### config.mk
export PLATFORM = asap7
export DESIGN_NAME = wb_split_n
export DESIGN_NICKNAME = d
export VERILOG_FILES = /design/src/rtl/wb_split_pkg.sv /design/src/rtl/wb_split_tmo.sv /design/src/rtl/wb_split_n.sv
export SDC_FILE = /design/constraint.sdc
export NUM_CORES = 1
export LEC_CHECK = 0
export ABC_AREA = 1
export ABC_CLOCK_PERIOD_IN_PS = 235
export BUFFER_PORTS_ARGS = -buffer_cell BUFx3_ASAP7_75t_R
export CAP_MARGIN = 20
export CORE_ASPECT_RATIO = 0.75
export CORE_UTILIZATION = 34
export CORNER = BC
export DETAILED_ROUTE_END_ITERATION = 16
export SETUP_SLACK_MARGIN = 20.0
export SYNTH_ARGS = -nofsm -noshare
export SYNTH_HDL_FRONTEND = slang
export SYNTH_HIERARCHICAL = 1
export SYNTH_MINIMUM_KEEP_SIZE = 0
export SYNTH_SLANG_ARGS = --single-unit
### constraint.sdc
# times in ps, capacitances in fF
create_clock -name wb_clk_i -period 235 [get_ports wb_clk_i]
set_clock_uncertainty 5 [all_clocks]
set_input_delay 47 -clock wb_clk_i [delete_from_list [all_inputs] [get_ports wb_clk_i]]
set_output_delay 47 -clock wb_clk_i [all_outputs]
set_load 1 [all_outputs]
### src/rtl/wb_split_pkg.sv
// ---------------------------------------------------------------------------
// wb_split_pkg
// Shared definitions for the Wishbone 1-to-N splitter.
//   state_e       : splitter FSM state encoding (IDLE, WAIT, RESP)
//   DEF_BAD_DATA  : default read data returned for an unmapped slave index
//   DEF_TMO_DATA  : default read data returned when a slave times out
//   ERR_CNT_MAX   : saturation value of the error counter
// ---------------------------------------------------------------------------
package wb_split_pkg;

  typedef enum logic [1:0] {
    ST_IDLE = 2'd0,
    ST_WAIT = 2'd1,
    ST_RESP = 2'd2
  } state_e;

  localparam logic [31:0] DEF_BAD_DATA = 32'hDEADBEEF;
  localparam logic [31:0] DEF_TMO_DATA = 32'hBADC0FFE;
  localparam logic [15:0] ERR_CNT_MAX  = 16'hFFFF;

endpackage

### src/rtl/wb_split_tmo.sv
// ---------------------------------------------------------------------------
// wb_split_tmo
// Slave response timeout counter. It counts cycles while enabled, starting
// from 0. It flags expiry in the (2^W-1)-th enabled cycle, so a slave gets
// exactly 2^W-1 cycles to answer.
// Only built when WB_SPLIT_TMO_EN is defined.
//   clk_i      : clock
//   rst_i      : synchronous active-high reset
//   en_i       : count this cycle (splitter is waiting on a slave)
//   clr_i      : return the count to 0
//   expired_o  : the current enabled cycle is the last allowed one
// ---------------------------------------------------------------------------
module wb_split_tmo #(
  parameter int W = 8
) (
  input  logic clk_i,
  input  logic rst_i,
  input  logic en_i,
  input  logic clr_i,
  output logic expired_o
);

  // 2^W-2 is the count seen in the (2^W-1)-th enabled cycle
  localparam logic [W-1:0] LAST = ~W'(1);

  logic [W-1:0] count_q;
  logic [W-1:0] count_d;

  always_comb begin
    count_d = count_q;
    if (clr_i) begin
      count_d = '0;
    end else if (en_i) begin
      count_d = count_q + W'(1);
    end
  end

  always_ff @(posedge clk_i) begin
    if (rst_i) begin
      count_q <= '0;
    end else begin
      count_q <= count_d;
    end
  end

  assign expired_o = en_i && (count_q == LAST);

endmodule

### src/rtl/wb_split_n.sv
// ---------------------------------------------------------------------------
// wb_split_n
// Wishbone 1-to-N address splitter. The 4-bit field
// wbs_adr_i[SEL_LSB+3:SEL_LSB] selects one of NSLV downstream slaves. An
// unmapped index is answered locally with BAD_DATA and counted as an error.
// Optional feature: define WB_SPLIT_TMO_EN to add a slave response timeout.
// The timeout answers with TMO_DATA and also counts as an error.
// Ports
//   wb_clk_i, wb_rst_i          : clock, synchronous active-high reset
//   wbs_cyc/stb/we/sel/adr/dat_i : upstream request
//   wbs_ack_o, wbs_dat_o         : upstream response (ack lasts one cycle)
//   s_cyc_o, s_stb_o             : per-slave one-hot strobes
//   s_we/sel/adr/dat_o           : shared request fields (pass-through)
//   s_ack_i, s_dat_i             : per-slave ack and read data (32b/slave)
//   err_cnt_o, err_irq_o         : saturating error count, error pulse
// ---------------------------------------------------------------------------
module wb_split_n
  import wb_split_pkg::*;
#(
  parameter int          NSLV     = 3,
  parameter int          SEL_LSB  = 16,
  parameter int          TMO_W    = 8,
  parameter logic [31:0] BAD_DATA = DEF_BAD_DATA,
  parameter logic [31:0] TMO_DATA = DEF_TMO_DATA
) (
  input  logic               wb_clk_i,
  input  logic               wb_rst_i,
  input  logic               wbs_cyc_i,
  input  logic               wbs_stb_i,
  input  logic               wbs_we_i,
  input  logic [3:0]         wbs_sel_i,
  input  logic [31:0]        wbs_adr_i,
  input  logic [31:0]        wbs_dat_i,
  output logic               wbs_ack_o,
  output logic [31:0]        wbs_dat_o,
  output logic [NSLV-1:0]    s_cyc_o,
  output logic [NSLV-1:0]    s_stb_o,
  output logic               s_we_o,
  output logic [3:0]         s_sel_o,
  output logic [31:0]        s_adr_o,
  output logic [31:0]        s_dat_o,
  input  logic [NSLV-1:0]    s_ack_i,
  input  logic [NSLV*32-1:0] s_dat_i,
  output logic [15:0]        err_cnt_o,
  output logic               err_irq_o
);

  state_e      state_q, state_d;
  logic [3:0]  idx_q, idx_d;
  logic [31:0] data_q, data_d;
  logic        errFlag_q, errFlag_d;
  logic [15:0] errCnt_q, errCnt_d;

  logic [3:0]  reqIdx;
  logic        reqValid;
  logic        selAck;
  logic [31:0] selData;
  logic        raiseErr;
  logic        tmoExpired;

  assign reqIdx   = wbs_adr_i[SEL_LSB+3:SEL_LSB];
  assign reqValid = {1'b0, reqIdx} < 5'(NSLV);

`ifdef WB_SPLIT_TMO_EN
  // Count only while waiting on a slave; any other state restarts the count.
  wb_split_tmo #(
    .W (TMO_W)
  ) u_tmo (
    .clk_i     (wb_clk_i),
    .rst_i     (wb_rst_i),
    .en_i      (state_q == ST_WAIT),
    .clr_i     (state_q != ST_WAIT),
    .expired_o (tmoExpired)
  );
`else
  // No timeout hardware in this build. The expression is constant false.
  assign tmoExpired = (TMO_W < 0);
`endif

  // Choose the ack and read data of the addressed slave. Acks from the
  // other ports never reach the FSM.
  always_comb begin
    selAck  = 1'b0;
    selData = '0;
    for (int k = 0; k < NSLV; k++) begin
      if (idx_q == 4'(k)) begin
        selAck  = s_ack_i[k];
        selData = s_dat_i[k*32 +: 32];
      end
    end
  end

  // One-hot strobes, active only while waiting on the addressed slave
  always_comb begin
    s_cyc_o = '0;
    s_stb_o = '0;
    for (int k = 0; k < NSLV; k++) begin
      if ((state_q == ST_WAIT) && (idx_q == 4'(k))) begin
        s_cyc_o[k] = 1'b1;
        s_stb_o[k] = 1'b1;
      end
    end
  end

  assign s_we_o  = wbs_we_i;
  assign s_sel_o = wbs_sel_i;
  assign s_adr_o = wbs_adr_i;
  assign s_dat_o = wbs_dat_i;

  // FSM next state. Priority in WAIT: an upstream abort first, then the
  // slave ack, then the timeout. An ack in the expiry cycle therefore wins.
  always_comb begin
    state_d   = state_q;
    idx_d     = idx_q;
    data_d    = data_q;
    errFlag_d = errFlag_q;
    raiseErr  = 1'b0;
    unique case (state_q)
      ST_IDLE: begin
        errFlag_d = 1'b0;
        if (wbs_cyc_i && wbs_stb_i) begin
          if (reqValid) begin
            idx_d   = reqIdx;
            state_d = ST_WAIT;
          end else begin
            data_d    = BAD_DATA;
            errFlag_d = 1'b1;
            raiseErr  = 1'b1;
            state_d   = ST_RESP;
          end
        end
      end
      ST_WAIT: begin
        if (!wbs_cyc_i) begin
          state_d = ST_IDLE;
        end else if (selAck) begin
          data_d    = selData;
          errFlag_d = 1'b0;
          state_d   = ST_RESP;
        end else if (tmoExpired) begin
          data_d    = TMO_DATA;
          errFlag_d = 1'b1;
          raiseErr  = 1'b1;
          state_d   = ST_RESP;
        end
      end
      ST_RESP: begin
        state_d = ST_IDLE;
      end
      default: begin
        state_d = ST_IDLE;
      end
    endcase
  end

  // Error counter. The count is updated when entering RESP, so it already
  // includes the error during the error's ack cycle.
  always_comb begin
    errCnt_d = errCnt_q;
    if (raiseErr && (errCnt_q != ERR_CNT_MAX)) begin
      errCnt_d = errCnt_q + 16'd1;
    end
  end

  always_ff @(posedge wb_clk_i) begin
    if (wb_rst_i) begin
      state_q   <= ST_IDLE;
      idx_q     <= '0;
      data_q    <= '0;
      errFlag_q <= 1'b0;
      errCnt_q  <= '0;
    end else begin
      state_q   <= state_d;
      idx_q     <= idx_d;
      data_q    <= data_d;
      errFlag_q <= errFlag_d;
      errCnt_q  <= errCnt_d;
    end
  end

  assign wbs_ack_o = (state_q == ST_RESP);
  assign wbs_dat_o = data_q;
  assign err_irq_o = (state_q == ST_RESP) && errFlag_q;
  assign err_cnt_o = errCnt_q;

endmodule
==> reports/metrics.yaml, run 1 <==
drv_cap: 0
drt_wl_total_um: 1610
wl_per_cell_um: 2.03
finalCriticalPeriod_ps: 230
crit_fanout: 3
p_per_area_nw_per_um2: 10600
setup_violations: 0
rows: 44
pwr-share-seq_pct: 43.9
grt_max_degree: 33
num_vias: 5066
hold_violations: 0
status: "complete, no violations"
ant_nets: 0
setup_slack_ps: 5.05
timing_worst_setup_path_type: "reg -> out"
holdWs_ps: 10.7
netSwitchingPower_mw: 0.257
worst_setup_path_start_kind: "flop"
rsz0062_at_grt: "true"
synth_area_per_cell_um2: 0.112
nets: 873
cp.required_ps: 183
track_usage_pct: 7.68
p_int_mw: 0.610
pre_cts_ws_ps: 14.2
total_leakage_power_nw: 56.5
syn-num-nets: 753
slew-limit-headroom_pct: 69.6
fmaxAchievable_mhz: 4350
ys_seq_area_share_pct: 24.7
viasPerCell: 6.41
path_clk_slew_ps: 23
die_y_um: 14.0
synth.cell_area_um2: 64.9
crit_chain: "BUFx6f -> NAND2x2 -> NOR2x1 -> BUFx6f -> AND2x4 -> BUFx3"
grt_overflow_total: 0
routabilityCongestion: 0.554
cp_slowest_cell: "DFFHQNx2"
cts_made_buffers: 5
io_buffers: 166
arrival_ps: 178
initial_utilization_pct: 34.3
core_um2: 189
drtIter0Drc: 82
cts_max_path_buffers: 2
worstSkewPairLatency_ps: 47
drtPass1Iterations: 4
maxSlewViolCount: 0
slowest_delay_ps: 52
areaGrowthSynthToFinish_pct: 26.1
pwr-share-clk_pct: 24.7
synth.area.top_cells: "DFFHQNx1 25%, BUFx2 10%, NOR2x2 9.7%"
dieArea_um2: 251
grt_pass1_wl_um: 2460
fp.dieW_um: 18.0
yosysTopAreaCellShare_pct: 24.7
yosys.area.top_type: "DFFHQNx1"
wl_m4_um: 196
drc: 0
ys_seq_elements: 55
worst_slew_pin_slew_ps: 97.3
io_pins: 297
htree_levels: 2
grt_pass1_vias: 4928
post-dp-hpwl_um: 1280
clkSinkCount: 55
p_sw_share_pct: 29.6
cts_tree: "built"
syn_inst: 581
synth_warnings: 32
fin_crit_sh_pct: 97.8
end_kind: "output port"
wl_m3_um: 664
fill_cells: 1004
hold_path_class: "in -> reg"
ys_types: 26
vdd_drop_max_mv: 2.99
pwr-share-comb_pct: 31.4
drt-m2-wl_um: 640
clockRootBuffer: "BUFx4"
crit_top_cell: "BUFx6f"
diodes: 0
drive_above_1_share_pct: 47.7
[critical path, delay by kind of cell (launching register included)]
| kind | cells | cell delay [ps] |
|---|---|---|
| flops | 1 | 52 |
| buf+inv | 3 | 47 |
| simple gates | 3 | 32 |
[cell usage in the layout, fill, tap and decap left out, types with 14 or more instances in the layout]
| cell | synthesis | final |
|---|---|---|
| AOI21x1 | 29 | 29 |
| AND2x2 | 43 | 37 |
| NOR2x2 | 43 | 44 |
| BUFx6f | 1 | 15 |
| OR4x1 | 17 | 17 |
| BUFx3 | 6 | 193 |
| INVx1 | 70 | 67 |
| AOI22x1 | 14 | 14 |
| AND3x1 | 37 | 37 |
| DFFHQNx1 | 55 | 51 |
| NOR2x1 | 46 | 45 |
| NAND2x1 | 47 | 44 |
| OAI21x1 | 45 | 45 |
[cells by family after synthesis]
| kind of cell | count (synthesis) | synth area share, % |
|---|---|---|
| buffers and inverters | 177 | 17.5 |
| flip-flops | 55 | 24.7 |
| XOR/XNOR | 6 | 1.48 |
| AND/OR/NAND/NOR | 245 | 38.4 |
| AO/OA/AOI/OAI | 98 | 18.0 |
[worst paths after layout]
path	from	to	slack [ps]	cells past startpoint
setup / recovery	idx_q[0]	s_stb_o[0]	5	6
setup reg to reg	idx_q[1]	wbs_dat_o[12]	17	12
hold / removal	wbs_adr_i[17]	idx_q[1]	11	2
hold reg to reg	err_cnt_o[15]	err_cnt_o[15]	32	1
[cell usage after synthesis, drive strengths merged]
master / n
AND2: 43
AND3: 37
AND4: 1
AO21: 6
AOI21: 29
AOI211: 1
AOI22: 14
BUF: 101
DFFHQN: 55
INV: 76
NAND2: 48
NAND3: 6
NOR2: 89
NOR3: 3
OA21: 3
OAI21: 45
OR3: 1
OR4: 17
XOR2: 6
[flip-flops by register name, summed over array words and instances, names as in the netlist]
name / count
err_cnt_o: 16
idx_q: 4
state_q: 2
errFlag_q: 1
wbs_dat_o: 32
[stage by stage]
stage	utilization [%]	std cells	instance area, µm²	total power [mW]	setup TNS (ps)
global placement	40.7	760	77.0	0.644	0
floorplan	-	581	65.1	0.572	0
finish	43.3	790	81.9	0.867	0
CTS	42.3	783	80.0	0.861	0
global route	43.3	790	81.9	0.895	-4.39
detailed placement	40.7	760	77.0	0.645	0
[layer usage]
layer  vias up  part of all wire [%]  global-route usage [%]
M1        2001                     -                       -
M2        2550                    40                    17.2
M3         318                    41                    13.1
M4         155                    12                    4.38
M5          42                   5.5                    2.58
M6           0                  0.93                   0.947
M7           -                     0                       0
[final cells by class]
cell class                 count  area [µm²]  area share, %
timing repair buffer         214        20.6           25.2
tap                           88        2.57           3.13
clock buffer                   7       0.860           1.05
sequential                    55        16.1           19.7
clock inverter                 1      0.0729         0.0890
multi-input combinational    349        38.1           46.6
inverter                      76        3.51           4.29
[power groups by stage]
stage	Clock (mW)	Combinational [mW]	Sequential, mW
floorplan	0	0.177	0.395
global placement	0	0.248	0.396
detailed placement	0	0.250	0.396
CTS	0.218	0.262	0.381
global route	0.228	0.285	0.382
finish	0.214	0.272	0.381
[timing repair]
item	4_1_cts	5_1_grt
resized for setup	16	26
setup endpoints to repair	19	49
gates cloned	2	2
pin swaps	4	29
hold buffers	0	0
setup buffers	13	5
Power figures use the tool's default switching activity.
==> run 2, diff against run 1 <==
--- a/config.mk
+++ b/config.mk
@@ -10,9 +10,10 @@
 export BUFFER_PORTS_ARGS = -buffer_cell BUFx3_ASAP7_75t_R
 export CAP_MARGIN = 20
 export CORE_ASPECT_RATIO = 0.75
-export CORE_UTILIZATION = 34
+export CORE_UTILIZATION = 24
 export CORNER = BC
 export DETAILED_ROUTE_END_ITERATION = 16
+export REMOVE_ABC_BUFFERS = 1
 export SETUP_SLACK_MARGIN = 20.0
 export SYNTH_ARGS = -nofsm -noshare
 export SYNTH_HDL_FRONTEND = slang
==> run 2 against run 1 <==
Compared with the run above:
- via count rose by 1.9%
- combinational power up 2%
- critical path type unchanged
- largest power group unchanged
- highest routed layer is now M7
- worst hold slack is essentially flat
==> reports/metrics.yaml, run 2 (synthesis results as in run 1) <==
arrival_ps: 167
slew-limit-headroom_pct: 77.2
largest_reg_flops: 32
cts_made_buffers: 5
drtPass1Iterations: 5
worstSkewPairLatency_ps: 47
fill_cells: 1271
mostFrequentLayoutCell: "BUFx3"
hold_path_class: "in -> reg"
rows: 52
grt_overflow_total: 0
grt_pass1_vias: 4806
viasPerCell: 6.31
grt_max_degree: 44
grt_pass1_wl_um: 2930
final_util_pct: 31.4
fin_crit_sh_pct: 93.3
initial_utilization_pct: 24.4
drive_above_1_share_pct: 48.3
ant_nets: 0
die_y_um: 16.2
layout_common_cells: "206 x BUFx3, 67 x INVx1, 54 x DFFHQNx1"
areaGrowthSynthToFinish_pct: 28.9
ff_latch_area_um2: 16.1
io_buffers: 166
cp_slowest_cell: "DFFHQNx1"
clockRootBuffer: "BUFx4"
total_leakage_power_nw: 58.1
ctsHoldBuffers: 0
setup_violations: 0
worst_setup_path_start_kind: "flop"
diodes: 0
p_per_area_nw_per_um2: 10900
worst-path-buf-inv: 2
routabilityCongestion: 0.553
fp.dieW_um: 21.0
maxSlewViolCount: 0
num_vias: 5162
drtIter0Drc: 53
worst_slew_pin_slew_ps: 73.0
htree_levels: 2
drt_wl_total_um: 2150
status: "complete, no violations"
vdd_drop_max_mv: 3.30
setup-tns-final_ps: 0
hold_violations: 0
rsz0062_at_grt: "true"
dieArea_um2: 341
fmaxAchievable_mhz: 4560
crit_fanout: 4
end_kind: "output port"
finalCriticalPeriod_ps: 219
core_um2: 266
drv_cap: 0
wl_per_cell_um: 2.63
io_pins: 297
nets: 885
crit_top_cell: "BUFx3"
critPathTopFamily: "flip-flops"
path_clk_slew_ps: 23
cp.required_ps: 183
drc: 0
multi_input_area_um2: 38.3
slowest_delay_ps: 43
clkSinkCount: 55
post-dp-hpwl_um: 1690
cts_max_path_buffers: 2
timing_worst_setup_path_type: "reg -> out"
crit_chain: "BUFx3 -> NAND2x1 -> NOR2x2 -> AND2x2 -> BUFx3"
track_usage_pct: 7.26
cts_tree: "built"
-- run 2: metal layers --
metal	vias up	GRT usage, %	wire, µm
M3	352	9.13	647
M1	2024	-	-
M4	213	7.67	412
M5	94	3.49	191
M7	-	0	1
M6	16	4.91	147
M2	2463	13.8	753
-- run 2: layout make-up --
cell class / count / area share (%)
clock buffers: 7 / 1.27
clock inverters: 1 / 0.122
inverters: 76 / 4.27
multi-input cells: 349 / 45.8
flip-flops and latches: 55 / 19.2
well taps: 104 / 3.62
repair buffers: 226 / 25.7
-- run 2: repair_timing --
item,in CTS,in global routing
gates resized for setup,13,31
setup buffers,13,13
endpoints found under the setup margin,19,49
pin swaps,5,17
gates cloned,0,6
-- run 2: worst reg2reg max path, stage delays in order (launching register included) --
cell and delay (ps):
DFFHQNx2 56, INVx2 14, NOR2x2 13, BUFx6f 16
NAND3x2 9, OAI21x1 15, OAI21x1 21, BUFx6f 20
BUFx4 25, OAI21x1 12, NOR2x2 8
-- run 2: final timing paths --
kind	from	endpoint	slack [ps]	depth (start not counted)
setup reg to reg	idx_q[0]	wbs_dat_o[17]	17	10
setup / recovery	idx_q[1]	s_cyc_o[0]	16	5
hold reg to reg	err_cnt_o[15]	err_cnt_o[15]	32	1
hold / removal	wbs_adr_i[17]	idx_q[1]	11	2
-- run 2: report_power, final --
part | switching, mW | total, mW | internal [mW]
clock | 0.132 | 0.254 | 0.122
combinational | 0.130 | 0.278 | 0.148
sequential | 0.00632 | 0.380 | 0.374
total | 0.269 | 0.912 | 0.644
-- run 2: metrics by stage --
stage / area [µm²] / instances / hold WS, ps / setup WS, ps / total power [mW]
after floorplan: 57.0 / 480 / 30.0 / -150 / 0.542
after global placement: 77.5 / 778 / 31.2 / 17.5 / 0.644
after detailed placement: 77.5 / 778 / 31.4 / 14.9 / 0.645
after CTS: 80.2 / 799 / 8.65 / 12.3 / 0.897
after global routing: 83.7 / 818 / 8.73 / 7.23 / 0.943
final: 83.7 / 818 / 10.7 / 15.8 / 0.912
